## src/rtl/pipeline_ctrl.sv

```systemverilog
// Stall/flush sequencer for the 5-stage pipeline: merges load-use stalls, EX redirects,
// multi-cycle EX ops and debug halt/step into per-register enables and flushes.
module pipeline_ctrl #(
    parameter int MC_LATENCY = 4
) (
    input  logic clk,
    input  logic rst,
    input  logic hdu_stall,
    input  logic br_taken_ex,
    input  logic mc_start_ex,
    input  logic halt_req,
    input  logic step_req,
    output logic pc_en,
    output logic fd_en,
    output logic fd_flush,
    output logic dx_en,
    output logic dx_flush,
    output logic xm_flush,
    output logic mc_busy,
    output logic halted
);

    localparam logic [1:0] S_RUN     = 2'd0;
    localparam logic [1:0] S_MC_WAIT = 2'd1;
    localparam logic [1:0] S_HALT    = 2'd2;
    localparam logic [1:0] S_STEP    = 2'd3;

    localparam logic [3:0] MC_INIT = 4'(MC_LATENCY - 1);

    typedef struct packed {
        logic pc;
        logic fd;
        logic fd_fl;
        logic dx;
        logic dx_fl;
        logic xm;
    } ctl_t;

    // Flush wins over enable at each register, so enables may stay high under a flush.
    localparam ctl_t CTL_GO     = 6'b110_100;
    localparam ctl_t CTL_BRANCH = 6'b111_110;
    localparam ctl_t CTL_STALL  = 6'b000_110;
    localparam ctl_t CTL_FREEZE = 6'b000_001;
    localparam ctl_t CTL_RESET  = 6'b001_011;

    logic [1:0] state, state_nxt;
    logic [3:0] cnt, cnt_nxt;
    logic       ret_halt, ret_halt_nxt;

    ctl_t dec_ctl, ctl;
    logic dec_mc, dec_go;

    // Normal decode shared by RUN and STEP; branch > multi-cycle > load-use stall.
    always_comb begin
        // NOTE: every combinational output gets a default first so no path infers a latch.
        dec_mc  = 1'b0;
        dec_go  = 1'b0;
        dec_ctl = CTL_GO;
        if (br_taken_ex) begin
            dec_ctl = CTL_BRANCH;
        end else if (mc_start_ex) begin
            dec_ctl = CTL_FREEZE;
            dec_mc  = 1'b1;
        end else if (hdu_stall) begin
            dec_ctl = CTL_STALL;
        end else begin
            dec_go  = 1'b1;
        end
    end

    always_comb begin
        ctl          = CTL_FREEZE;
        mc_busy      = 1'b0;
        halted       = 1'b0;
        state_nxt    = state;
        cnt_nxt      = cnt;
        ret_halt_nxt = ret_halt;

        case (state)
            S_RUN: begin
                ctl = dec_ctl;
                if (dec_mc) begin
                    state_nxt = S_MC_WAIT;
                    cnt_nxt   = MC_INIT;
                end else if (dec_go && halt_req) begin
                    state_nxt = S_HALT;
                end
            end
            S_MC_WAIT: begin
                if (cnt != 4'd0) begin
                    mc_busy = 1'b1;
                    cnt_nxt = cnt - 4'd1;
                end else begin
                    ctl          = CTL_GO;
                    state_nxt    = (ret_halt || halt_req) ? S_HALT : S_RUN;
                    ret_halt_nxt = 1'b0;
                end
            end
            S_HALT: begin
                halted = 1'b1;
                if (!halt_req) begin
                    state_nxt = S_RUN;
                end else if (step_req) begin
                    state_nxt = S_STEP;
                end
            end
            S_STEP: begin
                ctl = dec_ctl;
                // A multi-cycle op started by a step must come back to HALT once it drains.
                if (dec_mc) begin
                    state_nxt    = S_MC_WAIT;
                    cnt_nxt      = MC_INIT;
                    ret_halt_nxt = 1'b1;
                end else begin
                    state_nxt = halt_req ? S_HALT : S_RUN;
                end
            end
            default: state_nxt = S_RUN;
        endcase

        if (rst) begin
            ctl     = CTL_RESET;
            mc_busy = 1'b0;
            halted  = 1'b0;
        end
    end

    assign {pc_en, fd_en, fd_flush, dx_en, dx_flush, xm_flush} = ctl;

    always_ff @(posedge clk) begin
        // NOTE: registered state uses non-blocking assignments so all flops update together.
        if (rst) begin
            state    <= S_RUN;
            cnt      <= 4'd0;
            ret_halt <= 1'b0;
        end else begin
            state    <= state_nxt;
            cnt      <= cnt_nxt;
            ret_halt <= ret_halt_nxt;
        end
    end

endmodule

```

## config.mk

```make
export PLATFORM = ihp-sg13g2
export DESIGN_NAME = pipeline_ctrl
export DESIGN_NICKNAME = d
export VERILOG_FILES = /design/src/rtl/pipeline_ctrl.sv
export SDC_FILE = /design/constraint.sdc
export NUM_CORES = 1
export LEC_CHECK = 0
export ABC_AREA = 1
export CAP_MARGIN = 20
export CORE_AREA = 20 20 83 86
export CTS_BUF_LIST = sg13g2_buf_4
export DETAILED_ROUTE_END_ITERATION = 12
export DIE_AREA = 0 0 103 106
export DONT_BUFFER_PORTS = 1
export PLACE_DENSITY_LB_ADDON = 0.12
export SKIP_CTS_REPAIR_TIMING = 1
export SLEW_MARGIN = 30
export SYNTH_ARGS = -nofsm -noshare
export SYNTH_HDL_FRONTEND = slang
export SYNTH_SLANG_ARGS = --single-unit
```

## constraint.sdc

```tcl
create_clock -name clk -period 2.15 [get_ports clk]
set_input_delay 0.3225 -clock clk [delete_from_list [all_inputs] [get_ports clk]]
set_output_delay 0.3225 -clock clk [all_outputs]
set_load 0.02 [all_outputs]
```

==> results of run 1 <==
[area by class of cell]
type	instances	area [sq um]	share of cell area (%)
Clock buffer	3	43.55	4.278
Clock inverter	1	5.443	0.5348
Inverter	12	68.95	6.774
Multi-Input combinational cell	55	499.0	49.02
Sequential cell	7	342.9	33.69
Tie cell	7	50.80	4.991
Timing Repair Buffer	1	7.258	0.7130
[metal layers]
metal	share of wire (%)	global-route usage, %
Metal2	55	6.161
Metal3	45	4.279
Metal4	0.23	0
Metal5	0	0
[sequential cells by signal, indices dropped and copies added (netlist names)]
register  count
ret_halt      1
cnt           4
state         2
[Yosys cell counts]
library cell and number:
tiehi 1, inv_1 10, or2_1 1, nand2_1 15
nor2_1 6, nor2b_1 1, nand4_1 2, nor2_2 3
and3_1 1, nand2b_1 2, dfrbpq_1 7, inv_2 2
a21oi_1 4, buf_1 1, xnor2_1 2, nand3_1 6
nand3b_1 1, o21ai_1 6, nor3_1 1, a21oi_2 1
nand2_2 3
[per-stage QoR]
stage,area [sq um],utilization (%),hold WS [ns],total power [mW]
2_1_floorplan,968.9,-,0.2540,0.2991
3_3_place_gp,968.9,25.67,0.2697,0.3197
3_5_place_dp,968.9,25.67,0.2771,0.3174
4_1_cts,1018,26.97,0.2124,0.4050
5_1_grt,1018,26.97,0.2070,0.4300
6_report,1018,26.97,0.2129,0.3989
[kinds of logic after synthesis]
kind of cell	share of synthesized area, %
other cells	0.7843
compound gates	11.37
flops	37.06
buf+inv	8.235
simple gates	39.41
xor+xnor	3.137
[report_power, final]
part / internal [mW] / switching, mW / total, mW
clock network: 0.0524 / 0.0328 / 0.0853
registers: 0.198 / 0.0105 / 0.208
logic: 0.0339 / 0.0715 / 0.105
[worst min path at each step]
| stage | start | to | cells past startpoint |
|---|---|---|---|
| 6_report | rst | ret_halt | 1 |
| 5_1_grt | rst | ret_halt | 1 |
| 4_1_cts | rst | ret_halt | 1 |
| 3_5_place_dp | cnt[3] | cnt[3] | 2 |
| 3_3_place_gp | cnt[3] | cnt[3] | 2 |
| 2_1_floorplan | cnt[3] | cnt[3] | 2 |
[worst register-to-register path: stages, from the launching register on]
cell and delay (ns):
dfrbpq_1 0.22, inv_2 0.05, nor2_2 0.12, nand2_2 0.14, nor2_2 0.16, nand2_1 0.07
nand2_1 0.04
==> results by group, run 1 <==
Floorplanning
  – Die ar.: 10920 sq um
  – Die width: 103 um
  – FP Rows: 16
  – Initial Utilization: 24.52%
  – Num ports: 15
  – N_taps: 0
  – Core region area: 3774 sq um
  – Die height: 106 um

Setup path
  – Reg2reg path depth: 6
  – CP arrival: 1.06 ns
  – Max Fanout on Critical Path: 4
  – Critical Path End: pc_en
  – Worst setup startpoint: cnt[0]
  – CP endpoint kind: output port
  – Worst path required time: 1.83 ns
  – CP delay by family, top: compound AO/OA/AOI/OAI gates
  – Critical-path cell list: nor2_2 > nand3_1 > inv_1 > nand2_1 > a21oi_1
  – Flop-to-flop setup slack: 1.23 ns
  – R2R Path Start: state[0]
  – WP buf/inv: 1
  – Max incr delay on CP: 0.33 ns
  – Crit path max-delay cell type: a21oi_1
  – CP Depth: 5
  – RR Endpoint: cnt[2]
  – Startpoint Class: flip-flop
  – WS Path Type: flip-flop to output port

Cells and area
  – Fin cells: 86
  – ANT cells: 0
  – Share of cells above drive strength 1: 13.95%
  – Most frequent cells in the layout: nand2_1 (15), inv_1 (11), dfrbpq_1 (7), tiehi (7)
  – Layout Nets: 94
  – Syn-to-layout area delta: 10.00%
  – Fillcell total: 277
  – Commonest non-fill, non-tap cell in the layout: nand2_1

Timing
  – RSZ-0062 raised after global routing: false
  – Fin crit share: 64.20%
  – Clk_skew: 0.0001920 ns
  – Tmin final: 1.380 ns
  – Pins Over Slew Limit: 0
  – Worst Setup Slack, final: 0.7696 ns
  – Achievable Freq: 724.4 MHz
  – Relative slew margins: 85.18%
  – Final setup violation count: 0
  – Max-fanout violation count: 0
  – Fin Setup TNS: 0 ns
  – Final hold vios: 0
  – Worst Max-Slew Pin Slew: 0.3716 ns

Route
  – DRT Pass-1 Iters: 4
  – WL Metal2: 947 um
  – Metal3 wire length: 765 um
  – Total wire length: 1717 um
  – Routed len/inst: 19.97 um
  – Via density: 5.302
  – Vias: 456
  – Iter 0 DRT Violations: 22
  – Drt drc: 0
  – Remaining antenna violation count: 0
  – Routed wl Metal4: 4 um

Place
  – Pre-CTS setup slack: 0.9291 ns
  – # placed instances: 82
  – DP HPWL: 1464 um
  – Routability cong.: 0.4629
  – Port buffer count: 0

GRT
  – Initial antenna violation count: 0
  – Largest net degree at the start of global routing: 8
  – Gr usage total: 2.543%
  – Vias in the first global route: 492
  – Total global routing overflow: 0
  – First-pass GRT wire length: 2894 um

Clock tree
  – TritonCTS Sinks: 7
  – Num CTS Buffers: 3
  – CTS tree: built
  – Root buffer cell: buf_4
  – Clk slew on worst S/H paths: 0.03 ns
  – Htree depth: 1
  – Longest Clk Path Bufs: 2
  – Worst-Skew Late Latency: 0.16 ns

Synth
  – Share of the synthesized area in the top cell type: 37.06%
  – Area of the mapped netlist: 925.3 sq um
  – Synth Register Bits: 7
  – Yosys warns: 1
  – Mapped Cells: 76
  – Synth cell types: 21
  – Cell taking the most area after synthesis: dfrbpq_1
  – Dominant cells by area after synthesis: dfrbpq_1 (37%), nand2_1 (12%), inv_1 (5.9%), nand3_1 (5.9%), o21ai_1 (5.9%)
  – Register area share after synthesis: 37.06%
  – Mean area per synthesized cell: 12.18 sq um

Pwr
  – LEAKAGE: 171.1 nW
  – Power per cell area: 391.9 nW/um^2
  – VDD IR max: 0.001723 V

Worst hold path
  – Worst hold path type: input pin to flip-flop

Status
  – Run status: finished, final reports clean

Run
  – Maximum capacitance violations: 0
Power figures use the tool's default switching activity.
==> inputs of run 2 (changes only) <==
==> constraint.sdc (replaced) <==
create_clock -name clk -period 1.16 [get_ports clk]
set_input_delay 0.174 -clock clk [delete_from_list [all_inputs] [get_ports clk]]
set_output_delay 0.174 -clock clk [all_outputs]
set_load 0.02 [all_outputs]
==> run 2 against run 1 <==
Against the previous run: register-to-register slack worse by 1.0 ns; clock skew is 0.00054 ns higher; wire length increased by 7.0%; worst setup slack got worse by 0.72 ns; count of clock-buffer cells in the layout did not move; largest power group unchanged.
==> results by group, run 2 (synthesized netlist as in run 1, its figures left out) <==
Floorplanning
  – FP Rows: 16 (unchanged)
  – Initial Utilization: 24.52% (unchanged)
  – Die ar.: 10920 sq um (unchanged)
  – Core region area: 3774 sq um (unchanged)
  – Die width: 103 um (unchanged)
  – Num ports: 15 (unchanged)
  – N_taps: 0 (unchanged)
  – Die height: 106 um (unchanged)

Setup path
  – CP arrival: 0.93 ns (-0.13 ns)
  – Flop-to-flop setup slack: 0.23 ns (-1.00 ns)
  – Crit path max-delay cell type: dfrbpq_2
  – Worst setup startpoint: state[0]
  – Startpoint Class: flip-flop
  – WP buf/inv: 3 (+2)
  – WS Path Type: flip-flop to output port
  – CP endpoint kind: output port
  – Max incr delay on CP: 0.21 ns (-0.12 ns)
  – Most common cell on crit path: buf_1
  – Worst path required time: 0.99 ns (-0.84 ns)
  – R2R Path Start: state[1]
  – CP delay by family, top: buffers and inverters
  – Critical-path cell list: xnor2_1 > buf_1 > buf_1 > nand2_1 > a21oi_1 > buf_4
  – Max Fanout on Critical Path: 4 (unchanged)

GRT
  – Gr usage total: 2.533% (-0.0096 points)
  – Vias in the first global route: 478 (-2.8%)
  – Initial antenna violation count: 0 (unchanged)
  – Largest net degree at the start of global routing: 8 (unchanged)
  – Total global routing overflow: 0 (unchanged)
  – First-pass GRT wire length: 2880 um (-0.48%)

Cells and area
  – Syn-to-layout area delta: 19.02%
  – Most flop-heavy register: cnt
  – Layout Nets: 102 (+8.5%)
  – ANT cells: 0 (unchanged)
  – Commonest non-fill, non-tap cell in the layout: nand2_1
  – Most frequent cells in the layout: nand2_1 (14), inv_1 (10), tiehi (7), buf_1 (7)
  – Share of cells above drive strength 1: 22.34% (+8.4 points)
  – Biggest regs: cnt x4, state x2, ret_halt x1
  – Max reg flops: 4 (unchanged)
  – Final instance area: 1101 sq um (+8.2%)
  – Fin cells: 94 (+9.3%)

Clock tree
  – Htree depth: 1 (unchanged)
  – Worst-Skew Late Latency: 0.16 ns (about the same)
  – Longest Clk Path Bufs: 2 (unchanged)
  – Root buffer cell: buf_4
  – Clk slew on worst S/H paths: 0.04 ns (about the same)
  – Num CTS Buffers: 3 (unchanged)
  – CTS tree: built
  – TritonCTS Sinks: 7 (unchanged)

Timing
  – Max-fanout violation count: 0 (unchanged)
  – Clk_skew: 0.0007362 ns (+0.0005442 ns)
  – Relative slew margins: 88.95% (+3.8 points)
  – Worst Max-Slew Pin Slew: 0.2771 ns (-0.09454 ns)
  – Fin crit share: 95.54%
  – Achievable Freq: 902.3 MHz
  – Pins Over Slew Limit: 0 (unchanged)
  – Final setup violation count: 0 (unchanged)
  – Final hold vios: 0 (unchanged)
  – Worst Setup Slack, final: 0.05169 ns (-0.7179 ns)
  – Tmin final: 1.108 ns

Place
  – Placed Area: 985.2 sq um (+1.7%)
  – Pre-CTS setup slack: 0.1552 ns (-0.7739 ns)
  – # placed instances: 84 (+2.4%)
  – Port buffer count: 0 (unchanged)
  – DP HPWL: 1455 um (-0.63%)
  – Routability cong.: 0.4637 (+0.17%)

Run
  – Maximum capacitance violations: 0 (unchanged)

Route
  – Iter 0 DRT Violations: 17 (-23%)
  – Drt drc: 0 (unchanged)
  – Routed len/inst: 19.55 um (-2.1%)
  – Remaining antenna violation count: 0 (unchanged)
  – Total wire length: 1838 um (+7.0%)
  – DRT Pass-1 Iters: 4 (unchanged)
  – Vias: 493 (+8.1%)
  – Via density: 5.245 (-1.1%)

Worst hold path
  – Worst hold path startpoint: rst
  – Worst hold path type: input pin to flip-flop

Pwr
  – LEAKAGE: 168.0 nW (-1.8%)
  – Power per cell area: 722.8 nW/um^2 (+84%)
  – VDD IR max: 0.003113 V (+81%)

Status
  – Run status: finished, final reports clean
run 2: worst reg2reg max path, stage delays in order (launching register included):
cell and delay [ns]:
dfrbpq_2 0.20, buf_1 0.08, nor2_2 0.13, nand2_2 0.14, nor2_2 0.15, nand2_1 0.07
nand2_1 0.04
run 2: through the flow:
stage	utilization, %	power, mW	TNS, ns	hold WS (ns)
4_1_cts	27.40	0.7602	-0.03716	0.06243
3_3_place_gp	26.11	0.5983	0	0.2369
3_5_place_dp	26.11	0.5940	0	0.2391
6_report	29.18	0.7961	0	0.06392
5_1_grt	29.18	0.8477	-0.02464	0.06259
2_1_floorplan	-	0.5544	0	0.2267
run 2: cell type report:
| type | count | area [sq um] |
|---|---|---|
| inverter | 12 | 70.76 |
| sequential | 7 | 350.2 |
| clock buffer | 3 | 43.55 |
| multi-input combinational | 55 | 506.2 |
| timing repair buffer | 9 | 74.39 |
| tie | 7 | 50.80 |
| fill | 275 | 2673 |
| clock inverter | 1 | 5.443 |
run 2: final timing paths:
path,to,depth (start not counted)
worst min-delay path,ret_halt,1
worst min register to register,cnt[3],2
worst max register to register,cnt[2],6
worst max-delay path,fd_en,6
run 2: where the power goes:
| part | internal, mW | switching [mW] |
|---|---|---|
| clock | 0.0971 | 0.0648 |
| combinational | 0.0931 | 0.150 |
| sequential | 0.372 | 0.0186 |
run 2: metal layers:
layer	routed length, um	part of all wire [%]	global-route usage [%]
Metal2	1064	58	6.345
Metal3	767	42	4.115
Metal4	6	0.33	0
Metal5	0	0	0
==> inputs of run 3 (changes only) <==
--- a/config.mk
+++ b/config.mk
@@ -5,8 +5,6 @@
 export SDC_FILE = /design/constraint.sdc
 export NUM_CORES = 1
 export LEC_CHECK = 0
-export ABC_AREA = 1
-export CAP_MARGIN = 20
 export CORE_AREA = 20 20 83 86
 export CTS_BUF_LIST = sg13g2_buf_4
 export DETAILED_ROUTE_END_ITERATION = 12
==> run 3 against run 2 <==
Against the previous run: combinational power shrank 11%; final area up 2.5%; cell count shrank 7.4%; sequential cell count is the same; clock skew up 0.0054 ns.
==> results by group, run 3 <==
Synth
  – Mean area per synthesized cell: 13.82 sq um (+13%)
  – Most instantiated cells after synthesis: nor2_1 (12), a21o_1 (7), dfrbpq_1 (7), inv_1 (5), o21ai_1 (5)
  – Synth cell types: 22 (+4.8%)
  – Yosys warns: 1 (unchanged)
  – Dominant cells by area after synthesis: dfrbpq_1 (34%), a21o_1 (8.8%), nor2_1 (8.6%), a221oi_1 (5.8%), buf_16 (4.5%)
  – Mapped Cells: 73 (-3.9%)
  – Register area share after synthesis: 34.00% (-3.1 points)
  – Most common cell in the netlist: nor2_1
  – Synth Register Bits: 7 (unchanged)
  – Area of the mapped netlist: 1009 sq um (+9.0%)
  – Share of the synthesized area in the top cell type: 34.00% (-3.1 points)
  – Cell taking the most area after synthesis: dfrbpq_1
  – Most used DFF post-synth: dfrbpq_1

Place
  – Port buffer count: 0 (unchanged)
  – DP HPWL: 1579 um (+8.5%)
  – Routability cong.: 0.4826 (+4.1%)

Timing
  – Fin crit share: 95.55% (about the same)
  – Clk_skew: 0.006157 ns (+0.005420 ns)
  – RSZ-0062 raised after global routing: true
  – Final setup violation count: 0 (unchanged)
  – Final hold vios: 0 (unchanged)
  – Max-fanout violation count: 0 (unchanged)
  – Relative slew margins: 87.08% (-1.9 points)
  – Worst Max-Slew Pin Slew: 0.3240 ns (+0.04688 ns)
  – Pins Over Slew Limit: 0 (unchanged)
  – Tmin final: 1.108 ns (+0.00007670 ns)
  – Achievable Freq: 902.2 MHz (about the same)

Clock tree
  – Clk slew on worst S/H paths: 0.04 ns (about the same)
  – Htree depth: 1 (unchanged)
  – TritonCTS Sinks: 7 (unchanged)
  – Root buffer cell: buf_4
  – Worst-Skew Late Latency: 0.17 ns (about the same)
  – Num CTS Buffers: 3 (unchanged)
  – Longest Clk Path Bufs: 2 (unchanged)
  – CTS tree: built

Cells and area
  – Commonest non-fill, non-tap cell in the layout: nor2_1
  – Finished Core Util: 29.90% (+0.72 points)
  – Fillcell total: 278 (+1.1%)
  – Biggest regs: cnt x4, state x2, ret_halt x1
  – Most frequent cells in the layout: nor2_1 (11), a21o_1 (7), tiehi (7)
  – Share of cells above drive strength 1: 17.24% (-5.1 points)
  – Layout Nets: 95 (-6.9%)
  – Most flop-heavy register: cnt
  – ANT cells: 0 (unchanged)
  – Max reg flops: 4 (unchanged)
  – Syn-to-layout area delta: 11.87%

GRT
  – Largest net degree at the start of global routing: 14 (+6)
  – Vias in the first global route: 510 (+6.7%)
  – Initial antenna violation count: 0 (unchanged)
  – Gr usage total: 2.832% (+0.30 points)
  – Total global routing overflow: 0 (unchanged)
  – First-pass GRT wire length: 3218 um (+12%)

Run
  – Maximum capacitance violations: 0 (unchanged)

Setup path
  – Max Fanout on Critical Path: 4 (unchanged)
  – CP arrival: 0.93 ns (about the same)
  – Worst path required time: 0.99 ns (about the same)
  – CP endpoint kind: output port
  – WS Path Type: flip-flop to output port
  – Startpoint Class: flip-flop

Route
  – Via density: 5.920 (+13%)
  – Vias: 515 (+4.5%)
  – Total wire length: 1969 um (+7.1%)
  – DRT Pass-1 Iters: 4 (unchanged)
  – Routed len/inst: 22.63 um (+16%)
  – Drt drc: 0 (unchanged)
  – Remaining antenna violation count: 0 (unchanged)
  – Iter 0 DRT Violations: 26 (+9)

Floorplanning
  – Die width: 103 um (unchanged)
  – Num ports: 15 (unchanged)
  – Core region area: 3774 sq um (unchanged)
  – Die ar.: 10920 sq um (unchanged)
  – N_taps: 0 (unchanged)
  – Die height: 106 um (unchanged)
  – Initial Utilization: 26.73% (+2.2 points)
  – FP Rows: 16 (unchanged)

Pwr
  – VDD IR max: 0.002123 V (-32%)
  – Power, Total: 765.8 uW (-3.8%)
  – LEAKAGE: 164.6 nW (-2.0%)
  – Power per cell area: 678.6 nW/um^2 (-6.1%)

Worst hold path
  – Worst hold path type: input pin to flip-flop

Status
  – Run status: finished, final reports clean
-- run 3: cell types whose count changed in the layout (fill, tap and decap cells not counted), sizes merged, moves of 2 or more --
cell    change
nor2b       +4
nor2        +3
nand2      -15
a22oi       +4
nand3       -5
a21o        +7
nor3        +2
a221oi      +4
inv         -7
nand4       -2
-- run 3: metrics by stage --
step / worst slack, ns / std cells / instance area (sq um) / hold slack [ns] / TNS, ns
global route: -0.008175 / 87 / 1129 / 0.05600 / -0.008175
CTS: -0.09585 / 87 / 1098 / 0.05964 / -0.1209
floorplan: 0.1112 / 79 / 1052 / 0.2739 / 0
detailed placement: 0.09361 / 83 / 1049 / 0.2385 / 0
finish: 0.05162 / 87 / 1129 / 0.05874 / 0
global placement: 0.1208 / 83 / 1049 / 0.2367 / 0
-- run 3: path summary, 6_finish.rpt --
kind / from / end / slack, ns / cells past startpoint
min reg2reg: cnt[3] / cnt[3] / 0.31 / 2
max reg2reg: state[0] / cnt[1] / 0.21 / 4
max: cnt[3] / dx_en / 0.05 / 4
min: rst / ret_halt / 0.06 / 1
-- run 3: cell families after synthesis --
family	share of synthesized area (%)
multiplexers	1.799
XOR/XNOR	1.439
flip-flops	34.00
buffers and inverters	9.354
AO/OA/AOI/OAI	26.97
AND/OR/NAND/NOR	25.72
other	0.7195
-- run 3: layout make-up --
class,instances,area [sq um],area share (%)
inverters,5,27.22,2.412
clock inverters,1,5.443,0.4823
flip-flops and latches,7,348.4,30.87
clock buffers,3,43.55,3.859
repair buffers,8,70.76,6.270
multi-input cells,56,582.4,51.61
tie cells,7,50.80,4.502
-- run 3: critical path, cell delays in order, from the launching register on --
cell	delay, ns
dfrbpq_1	0.20
nor4_2	0.19
nand2_2	0.09
a221oi_1	0.15
buf_2	0.13
-- run 3: layer usage --
layer / routed length, um / part of all wire (%) / vias to the layer above / track usage [%]
Metal1: - / - / 284 / -
Metal2: 1113 / 57 / 217 / 7.816
Metal3: 798 / 41 / 14 / 4.082
Metal4: 57 / 2.9 / 0 / 0
Metal5: 0 / 0 / - / 0
-- run 3: power breakdown --
part           internal (mW)  switching, mW
combinational         0.0909          0.126
sequential             0.362         0.0239
clock                 0.0972         0.0660
